--- config.mk ---
export PLATFORM = asap7
export DESIGN_NAME = fft_reorder_ram
export DESIGN_NICKNAME = d
export VERILOG_FILES = /design/src/rtl/fft_reorder_ram.sv
export SDC_FILE = /design/constraint.sdc
export NUM_CORES = 2
export LEC_CHECK = 0
export BUFFER_PORTS_ARGS = -buffer_cell BUFx4_ASAP7_75t_R
export CORE_UTILIZATION = 45
export CORNER = BC
export CTS_CLUSTER_DIAMETER = 25
export CTS_CLUSTER_SIZE = 16
export DETAILED_ROUTE_END_ITERATION = 10
export SETUP_SLACK_MARGIN = 20.0
export SLEW_MARGIN = 20
export SYNTH_ARGS = -nofsm -noshare
export SYNTH_HDL_FRONTEND = slang
export SYNTH_SLANG_ARGS = --single-unit
--- constraint.sdc ---
# times in ps, capacitances in fF
create_clock -name CLK -period 290 [get_ports CLK]
set_input_delay 87 -clock CLK [delete_from_list [all_inputs] [get_ports CLK]]
set_output_delay 87 -clock CLK [all_outputs]
set_load 0.5 [all_outputs]
--- src/rtl/fft_reorder_ram.sv ---
// fft_reorder_ram: complex-sample reorder buffer in front of the FFT core.
// Frames of 2^LOG2N samples are written at a permuted address (natural,
// bit-reversed or rotate-right-by-1) and streamed out in natural order with
// a valid/ready handshake.
// Optional feature macro: RAM_PINGPONG_EN (two banks so that one frame can be
// written while the previous one is read; otherwise a single bank).
module fft_reorder_ram #(
  parameter int WIDTH = 32,
  parameter int LOG2N = 5,
  parameter int MODE  = 1
) (
  input  logic             CLK,
  input  logic             RST,
  input  logic             START,
  input  logic             ED,
  input  logic [WIDTH-1:0] DReal,
  input  logic [WIDTH-1:0] DImag,
  output logic             IREADY,
  input  logic             OREADY,
  output logic             VLD,
  output logic             SOF,
  output logic             EOF,
  output logic [WIDTH-1:0] DOReal,
  output logic [WIDTH-1:0] DOImag,
  output logic             OVR
);

  localparam int N = 1 << LOG2N;
`ifdef RAM_PINGPONG_EN
  localparam int NB = 2;
`else
  localparam int NB = 1;
`endif
  localparam int AW = (NB == 2) ? LOG2N + 1 : LOG2N;
  localparam logic [LOG2N-1:0] LAST = '1;

  // Write-side address permutation selected by MODE.
  function automatic logic [LOG2N-1:0] perm(input logic [LOG2N-1:0] i);
    logic [LOG2N-1:0] r;
    r = i;
    if (MODE == 1) begin
      for (int b = 0; b < LOG2N; b++) r[b] = i[LOG2N-1-b];
    end else if (MODE == 2) begin
      r = {i[0], i[LOG2N-1:1]};
    end
    return r;
  endfunction

  logic [2*WIDTH-1:0] mem [NB*N];
  logic [NB-1:0]      full;
  logic               wbank, rbank;
  logic [LOG2N-1:0]   wcnt, raddr;
  logic [AW-1:0]      wa, ra;
  logic               clr, we, wr_last, fire, rd_last;

  // START behaves exactly like reset and also swallows a coincident ED.
  assign clr     = RST | START;
  assign IREADY  = ~full[wbank];
  assign we      = ED & IREADY & ~clr;
  assign wr_last = we & (wcnt == LAST);
  assign fire    = full[rbank] & (~VLD | OREADY) & ~clr;
  assign rd_last = fire & (raddr == LAST);

  // The bank bit only takes part in the RAM address when there are two banks.
  if (NB == 2) begin : g_pp
    assign wa = {wbank, perm(wcnt)};
    assign ra = {rbank, raddr};
  end else begin : g_sb
    assign wa = perm(wcnt);
    assign ra = raddr;
  end

  // Sample storage; contents survive reset.
  always_ff @(posedge CLK) begin
    if (we) mem[wa] <= {DReal, DImag};
  end

  // Write counter and write bank selection.
  always_ff @(posedge CLK) begin
    if (clr) begin
      wcnt  <= '0;
      wbank <= 1'b0;
    end else if (we) begin
      wcnt <= wcnt + 1'b1;
      if (wr_last && NB == 2) wbank <= ~wbank;
    end
  end

  // Per-bank full flags; a bank is set by its last write and cleared by its
  // last read, which can never coincide for the same bank.
  always_ff @(posedge CLK) begin
    if (clr) begin
      full <= '0;
    end else begin
      if (wr_last) full[wbank] <= 1'b1;
      if (rd_last) full[rbank] <= 1'b0;
    end
  end

  // Output register with handshake: load on fire, hold while stalled, go
  // idle when nothing is buffered and downstream has taken the last sample.
  always_ff @(posedge CLK) begin
    if (clr) begin
      VLD    <= 1'b0;
      SOF    <= 1'b0;
      EOF    <= 1'b0;
      DOReal <= '0;
      DOImag <= '0;
      raddr  <= '0;
      rbank  <= 1'b0;
    end else if (fire) begin
      {DOReal, DOImag} <= mem[ra];
      VLD   <= 1'b1;
      SOF   <= (raddr == '0);
      EOF   <= (raddr == LAST);
      raddr <= raddr + 1'b1;
      if (rd_last && NB == 2) rbank <= ~rbank;
    end else if (!full[rbank] && OREADY) begin
      VLD <= 1'b0;
      SOF <= 1'b0;
      EOF <= 1'b0;
    end
  end

  // Sticky overrun flag for samples dropped while the buffer was blocked.
  always_ff @(posedge CLK) begin
    if (clr)                OVR <= 1'b0;
    else if (ED && !IREADY) OVR <= 1'b1;
  end

endmodule

--- asap7_excerpts/config.mk ---
# Some lines of asap7/config.mk
# A value set with ?= is a default, which the design's own settings replace.
export DONT_USE_CELLS          = *x1p*_ASAP7* *xp*_ASAP7*
export DONT_USE_CELLS          += SDF* ICG*
export IO_PLACER_H             ?= M4
export IO_PLACER_V             ?= M5
export PLACE_DENSITY ?= 0.60
export MIN_ROUTING_LAYER       ?= M2
export MIN_CLK_ROUTING_LAYER   ?= M4
export MAX_ROUTING_LAYER       ?= M7
--- asap7_excerpts/tech.lef ---
# Some lines of asap7/lef/asap7_tech_1x_201209.lef
LAYER M2
  TYPE ROUTING ;
  DIRECTION HORIZONTAL ;
  WIDTH 0.018 ;
  PITCH 0.045 0.036 ;
END M2
LAYER M3
  TYPE ROUTING ;
  DIRECTION VERTICAL ;
  PITCH 0.036 ;
  WIDTH 0.018 ;
END M3
LAYER M4
  TYPE ROUTING ;
  DIRECTION HORIZONTAL ;
  PITCH 0.048 ;
  WIDTH 0.024 ;
END M4
LAYER M5
  TYPE ROUTING ;
  DIRECTION VERTICAL ;
  PITCH 0.048 ;
  WIDTH 0.024 ;
END M5
LAYER M6
  TYPE ROUTING ;
  DIRECTION HORIZONTAL ;
  PITCH 0.064 ;
  WIDTH 0.032 ;
END M6
LAYER M7
  TYPE ROUTING ;
  DIRECTION VERTICAL ;
  PITCH 0.064 ;
  WIDTH 0.032 ;
  TYPE ROUTING ;
  DIRECTION VERTICAL ;
END M7
# Some lines of asap7/lef/asap7sc7p5t_28_R_1x_220121a.lef
SITE asap7sc7p5t
  CLASS CORE ;
  SIZE 0.054 BY 0.270 ;
END asap7sc7p5t
--- asap7_excerpts/setRC.tcl ---
# Some lines of asap7/setRC.tcl
# Resistance in kohm and capacitance in fF, per um of wire. Final timing uses extracted values instead.
set_layer_rc -layer M2 -resistance 4.62311E-02 -capacitance 1.84542E-01
set_layer_rc -layer M3 -resistance 3.63251E-02 -capacitance 1.53955E-01
set_layer_rc -layer M4 -resistance 2.03083E-02 -capacitance 1.89434E-01
set_layer_rc -layer M5 -resistance 1.93005E-02 -capacitance 1.71593E-01
set_layer_rc -layer M6 -resistance 1.18619E-02 -capacitance 1.76146E-01
set_layer_rc -layer M7 -resistance 1.25311E-02 -capacitance 1.47030E-01
set_wire_rc -signal -resistance 3.23151E-02 -capacitance 1.73323E-01
set_wire_rc -clock -resistance 5.13971E-02 -capacitance 1.44549E-01
--- asap7_excerpts/cells.lib ---
/* Excerpt of the cell library that the flow read, with its values unchanged. It holds, for a
   selection of cell families, the type with the most instances after synthesis. It also covers part
   of the worst setup path after layout. Delay tables are given for some arcs of that path. Further
   tables are examples, with their first few index points only. All files have the units and
   conditions of the first. Other cells, attributes and tables are omitted. */
/* asap7/lib/NLDM/asap7sc7p5t_AO_RVT_FF_nldm_211120.lib.gz */
library (asap7sc7p5t_AO_RVT_FF_nldm_211120) {
  delay_model : table_lookup;
  capacitive_load_unit (1,ff);
  leakage_power_unit : "1pW";
  time_unit : "1ps";
  voltage_unit : "1V";
  input_threshold_pct_fall : 50;
  input_threshold_pct_rise : 50;
  nom_temperature : 0;
  nom_voltage : 0.77;
  output_threshold_pct_fall : 50;
  output_threshold_pct_rise : 50;
  slew_lower_threshold_pct_fall : 10;
  slew_lower_threshold_pct_rise : 10;
  slew_upper_threshold_pct_fall : 90;
  slew_upper_threshold_pct_rise : 90;
  operating_conditions (PVT_0P77V_0C) {
    process : 1;
    temperature : 0;
    voltage : 0.77;
  }
  power_lut_template (power_template_7x7_x1) {
    variable_1 : input_transition_time;
    variable_2 : total_output_net_capacitance;
  }
  cell (AO21x1_ASAP7_75t_R) {
    area : 0.08748;
    leakage_power () {
      value : 82.0151;
    }
    pin (Y) {
      direction : output;
      function : "(A1 * A2) + (B)";
      internal_power () {
        related_pin : "B";
        when : "(!A1 * !A2)";
        rise_power (power_template_7x7_x1) {
          index_1 ("5, 10");
          index_2 ("0.72, 1.44");
          values ( \
            "0.124563, 0.130423", \
            "0.118582, 0.123404" \
          );
        }
      }
    }
    pin (A1) {
      direction : input;
      capacitance : 0.620008;
    }
    pin (A2) {
      direction : input;
      capacitance : 0.634173;
    }
    pin (B) {
      direction : input;
      capacitance : 0.634463;
    }
  }
}
/* asap7/lib/NLDM/asap7sc7p5t_INVBUF_RVT_FF_nldm_220122.lib.gz */
library (asap7sc7p5t_INVBUF_RVT_FF_nldm_211120) {
  cell (BUFx2_ASAP7_75t_R) {
    area : 0.0729;
    leakage_power () {
      value : 86.9786;
    }
    pin (Y) {
      direction : output;
      function : "A";
    }
    pin (A) {
      direction : input;
      capacitance : 0.577042;
    }
  }
}
/* asap7/lib/NLDM/asap7sc7p5t_OA_RVT_FF_nldm_211120.lib.gz */
library (asap7sc7p5t_OA_RVT_FF_nldm_211120) {
  lu_table_template (delay_template_7x7_x1) {
    variable_1 : input_net_transition;
    variable_2 : total_output_net_capacitance;
  }
  cell (OA211x2_ASAP7_75t_R) {
    area : 0.11664;
    pin (Y) {
      direction : output;
      function : "(A1 * B * C) + (A2 * B * C)";
      timing () {
        related_pin : "A2";
        timing_sense : positive_unate;
        timing_type : combinational;
        cell_fall (delay_template_7x7_x1) {
          index_1 ("5, 10, 20, 40, 80, 160, 320");
          index_2 ("1.44, 2.88, 5.76, 11.52, 23.04, 46.08, 92.16");
          values ( \
            "22.2619, 25.0591, 29.6048, 37.3094, 51.3001, 78.3218, 131.979", \
            "23.5575, 26.3436, 30.8953, 38.6125, 52.609, 79.6357, 133.335", \
            "26.6167, 29.4031, 33.9049, 41.622, 55.6125, 82.6471, 136.315", \
            "32.2548, 35.0184, 39.5436, 47.3294, 61.2242, 88.2751, 141.917", \
            "40.6716, 43.6046, 48.3554, 56.2732, 70.4795, 97.5142, 151.143", \
            "52.8442, 56.0481, 61.1071, 69.2472, 83.2346, 110.642, 164.012", \
            "70.808, 74.3536, 79.8881, 88.4913, 102.952, 129.892, 183.625" \
          );
        }
      }
    }
    pin (A1) {
      direction : input;
      capacitance : 0.541166;
    }
    pin (A2) {
      direction : input;
      capacitance : 0.570419;
    }
    pin (B) {
      direction : input;
      capacitance : 0.437017;
    }
    pin (C) {
      direction : input;
      capacitance : 0.447261;
    }
  }
}
/* asap7/lib/NLDM/asap7sc7p5t_SIMPLE_RVT_FF_nldm_211120.lib.gz */
library (asap7sc7p5t_SIMPLE_RVT_FF_nldm_250407) {
  cell (NAND2x1_ASAP7_75t_R) {
    area : 0.08748;
    cell_leakage_power : 73.0228;
    leakage_power () {
      value : 73.0228;
    }
    pin (Y) {
      direction : output;
      function : "(!A) + (!B)";
    }
    pin (A) {
      direction : input;
      capacitance : 1.07898;
    }
    pin (B) {
      direction : input;
      capacitance : 1.08055;
    }
  }
  cell (NOR2x1_ASAP7_75t_R) {
    area : 0.08748;
    cell_leakage_power : 45.8729;
    leakage_power () {
      value : 45.8729;
    }
    pin (Y) {
      direction : output;
      function : "(!A * !B)";
    }
    pin (A) {
      direction : input;
      capacitance : 1.08944;
    }
    pin (B) {
      direction : input;
      capacitance : 1.10419;
    }
  }
}
/* asap7/lib/NLDM/asap7sc7p5t_SEQ_RVT_FF_nldm_220123.lib */
library (asap7sc7p5t_SEQ_RVT_FF_nldm_220123) {
  lu_table_template (delay_template_7x7) {
    variable_1 : input_net_transition;
    variable_2 : total_output_net_capacitance;
  }
  power_lut_template (passive_power_template_7x1) {
    variable_1 : input_transition_time;
  }
  cell (DFFHQNx1_ASAP7_75t_R) {
    area : 0.2916;
    leakage_power () {
      value : 150.698;
    }
    pin (QN) {
      direction : output;
      function : "IQN";
    }
    pin (CLK) {
      direction : input;
      capacitance : 0.52201;
      internal_power () {
        when : "(!D * !QN)";
        fall_power (passive_power_template_7x1) {
          index_1 ("5, 10");
          values ( \
            "0.729938, 0.724046" \
          );
        }
      }
    }
    pin (D) {
      direction : input;
      capacitance : 0.62135;
    }
    ff (IQN,IQNN) {
      clocked_on : "CLK";
      next_state : "!D";
    }
  }
  cell (DFFHQNx3_ASAP7_75t_R) {
    area : 0.32076;
    pin (QN) {
      direction : output;
      function : "IQN";
      timing () {
        related_pin : "CLK";
        timing_sense : non_unate;
        timing_type : rising_edge;
        cell_fall (delay_template_7x7) {
          index_1 ("5, 10, 20, 40, 80, 160, 320");
          index_2 ("1.44, 2.88, 5.76, 11.52, 23.04, 46.08, 92.16");
          values ( \
            "45.9296, 49.1891, 54.5272, 62.8761, 75.4784, 96.2935, 133.719", \
            "47.4838, 50.7415, 56.0784, 64.429, 77.0307, 97.8487, 135.27", \
            "50.23, 53.4892, 58.8273, 67.1793, 79.7628, 100.596, 138.019", \
            "54.1743, 57.4321, 62.7642, 71.1176, 83.7123, 104.538, 141.963", \
            "59.3626, 62.6283, 67.9626, 76.3194, 88.9156, 109.748, 147.173", \
            "65.972, 69.2251, 74.5585, 82.9067, 95.5127, 116.288, 153.735", \
            "74.0759, 77.332, 82.6652, 91.0135, 103.606, 124.422, 161.846" \
          );
        }
      }
    }
    pin (CLK) {
      direction : input;
      capacitance : 0.522174;
    }
    pin (D) {
      direction : input;
      capacitance : 0.621641;
    }
    ff (IQN,IQNN) {
      clocked_on : "CLK";
      next_state : "!D";
    }
  }
}
## Use of the excerpt's cells after synthesis

Instances and area:

| cell type | count | area of all instances (µm²) |
|---|---|---|
| DFFHQNx1 | 2127 | 620.233 |
| AO21x1 | 2119 | 185.370 |
| NOR2x1 | 1928 | 168.661 |
| NAND2x1 | 993 | 86.868 |
| BUFx2 | 930 | 67.797 |
| OA211x2 | 651 | 75.933 |
| other types (22) | 2130 | 182.964 |
| all cells | 10878 | 1387.826 |

## Slew, load and delay along the final worst setup path

Loads are pin plus wire capacitance. Wire resistance can move a delay away from a plain table lookup.

- Path kind: register -> register
- Clock arrival at the launching flip-flop: 95.6 ps

Arc by arc:

| cell type | pins | edge in and out | input wire delay (ps) | input slew (ps) | load (fF) | cell delay (ps) | output arrival (ps) |
|---|---|---|---|---|---|---|---|
| DFFHQNx3 | CLK -> QN | rise -> fall | 0.0 | 12.1 | 3.22 | 51.9 | 147.5 |
| BUFx6f | A -> Y | fall -> fall | 0.2 | 22.3 | 3.35 | 17.0 | 164.7 |
| BUFx12f | A -> Y | fall -> fall | 0.9 | 7.6 | 25.59 | 14.5 | 180.2 |
| BUFx12f | A -> Y | fall -> fall | 13.3 | 43.9 | 34.45 | 22.2 | 215.7 |
| OA211x2 | A2 -> Y | fall -> fall | 27.3 | 87.1 | 0.70 | 40.2 | 283.2 |
| OA21x2 | A2 -> Y | fall -> fall | 0.1 | 10.4 | 0.67 | 17.1 | 300.4 |
| AO21x1 | B -> Y | fall -> fall | 0.0 | 7.0 | 1.45 | 17.5 | 318.0 |
| OR4x1 | C -> Y | fall -> fall | 0.3 | 11.2 | 2.26 | 31.4 | 349.6 |
| OA211x2 | B -> Y | fall -> fall | 0.8 | 19.7 | 0.67 | 28.7 | 379.0 |

- Data arrival time: 379.1 ps
- Required time: 376.4 ps
- Path slack: -2.7 ps

==> reports/results.txt <==
Run status - finished with violations
Failing checks - negative setup slack
Final setup fails - 1
Clock skew - 11.5 ps
P_leak - 1140 nW
Sequential share of power - 0.486
Distinct cells, synth - 28
Max Cap Viol - 0
WL/cell - 3.08 µm
Post-Layout Cell Count - 11500
Row count - 205
Combinational share of power - 0.049
Worst hold slack - 27.0 ps
Synth area leaders - DFFHQNx1 (45%), AO21x1 (13%), NOR2x1 (12%)
Placed insts - 11300
First-pass GRT wire length - 50.6 mm
Vias per std cell - 8.24
GRT overflow - 0
Post-detail-place hpwl - 23.6 mm
Largest net degree at the start of global routing - 49
Commonest non-fill, non-tap cells in the layout - DFFHQNx1 (2123), AO21x1 (2117), NOR2x1 (1925), NAND2x1 (991), OA211x2 (651)
Clk pwr share - 0.465
Fin nets - 10900
WL final - 35.4 mm
CTS H-tree lvls - 4
Sw frac - 0.203
Max-slew violation count - 0
Vias in the first global route - 81700
Dpl ws - -30.8 ps
Critical path type - reg2reg
Seq/Total Area, Yosys - 0.447
Clock Tree Buf Depth - 4
Pre-antenna DRT Iters - 6
Crit end category - flip-flop
DR iter-0 viols - 2118
Number of I/O pins - 138
Tot Pwr - 24.0 mW
CTS Buf Count - 154
Startpoint types - flip-flop
Slew @ Worst Pin - 164 ps
CTS Sinks - 2127
Die area - 3310 µm²
Crit path required time - 376 ps
Worst-Skew Late Latency - 98 ps
Setup TNS - -2.69 ps
Syn Nets - 10900
Placeable Area - 3070 µm²
Clock period minus worst slack - 293 ps
Sw Pwr - 4.87 mW
Post-Syn Area - 1390 µm²
Largest vdd supply drop - 0.00816 V
Register bit total from synthesis - 2127
Share of layout cells above drive strength 1 - 0.241
CTS tree - built
Area leader, netlist - DFFHQNx1
RSZ-0062 raised after global routing - true
Fin crit share - 1.01
Final Hold Vio Count - 0
DIE WIDTH - 57.5 µm
Pwr per Cell Area - 15900 nW/µm²
YS warnings - 1
Via count - 94800
CTS root buffer - BUFx16f
Avg Cell Area, Syn - 0.128 µm²
Die H - 57.5 µm
Syn Inst Count - 10900
Worst hold path type - in2reg
Total track usage - 0.124
Critical path arrival - 379 ps
Buffers on Ports - 137
Fmax - 3420 MHz
Area delta synth->final - 8.81%
Clk slew on worst S/H paths - 12 ps
DRC errors left - 0
P_int - 19.2 mW
Crit-path max FO - 38
Commonest non-fill, non-tap cell in the layout - DFFHQNx1
Worst Setup Slack, final - -2.69 ps
Post-route antenna net violation count - 0
Slew margin rel. - 0.488
Final instance area - 1510 µm²
Post-synth top area share - 0.447
# diodes - 0
GP Congestion - 0.575
# hold bufs at CTS - 0
Initial Util - 0.452
Area after DPL - 1430 µm²
Final Util - 0.492
## power by group through the flow
stage,Clock (mW),Combinational [mW],Sequential [mW]
6_report,11.2,1.18,11.7
4_1_cts,11.3,1.18,11.7
3_5_place_dp,0,1.17,12.0
3_3_place_gp,0,1.16,12.0
5_1_grt,11.6,1.23,11.7
2_1_floorplan,0,1.02,12.0
## cell families (layout without fill, tap and decap cells)
logic type             after synthesis  count (layout)  synth area share
XOR/XNOR                             3               3          0.000347
flip-flops                        2127            2127             0.447
AO/OA/AOI/OAI                     3565            3565             0.255
buffers and inverters             1735            1749            0.0786
AND/OR/NAND/NOR                   3448            3448             0.219
## path summary, 6_finish.rpt
| kind | from | end | slack [ps] | depth (start not counted) |
|---|---|---|---|---|
| worst max-delay path | ra[1] | DOReal[4] | -3 | 8 |
| worst min-delay path | DReal[16] | mem[24][48] | 27 | 2 |
| worst max register to register | ra[1] | DOReal[4] | -3 | 8 |
| worst min register to register | mem[31][58] | mem[31][58] | 45 | 2 |
## timing repair
action                                  in CTS  in global routing
resized for setup                          168                 84
gates cloned                                 2                 12
setup buffers                               24                 15
endpoints found under the setup margin     127                 66
pin swaps                                    7                 14
## state kept, by name (all words and copies together), names as in the netlist
name / flops
mem: 2048
DOImag: 32
DOReal: 32
ra: 5
wcnt: 5
EOF: 1
OVR: 1
SOF: 1
VLD: 1
full: 1
## critical path: stages, from the launching register on
cell and delay, ps:
DFFHQNx3 52, BUFx6f 17, BUFx12f 15, BUFx12f 22, OA211x2 40, OA21x2 17
AO21x1 18, OR4x1 31, OA211x2 29
## synth_stat cells
library cell,count
AND2x2,33
AND2x4,1
AND3x1,57
AND4x1,5
AND5x1,2
AO21x1,2119
AO222x2,63
AO33x2,60
BUFx12f,4
BUFx2,930
BUFx3,91
BUFx4f,6
BUFx6f,7
DFFHQNx1,2127
INVx1,695
INVx2,1
INVx5,1
NAND2x1,993
NOR2x1,1928
OA211x2,651
OA21x2,386
OAI21x1,286
OR2x2,290
OR3x1,8
OR4x1,99
OR5x1,32
XNOR2x2,2
XOR2x2,1
## layer usage
layer / routed length, µm / global-route usage / vias to the layer above
M1: - / - / 35900
M4: 3250 / 0.0228 / 376
M6: 0 / 0 / 2
M3: 16900 / 0.251 / 4991
M7: 0 / 0 / -
M2: 14700 / 0.311 / 53500
M5: 587 / 0.0160 / 2
## area by class of cell
class	count	area [µm²]
clock buffer	166	67.7
clock inverter	6	1.57
fill	14800	1560
inverter	697	31.7
multi-input combinational	7016	661
sequential	2127	620
tap	617	18.0
timing repair buffer	878	109
timing repair inverter	2	0.437
Note: power is estimated with default switching activity, not from simulation.
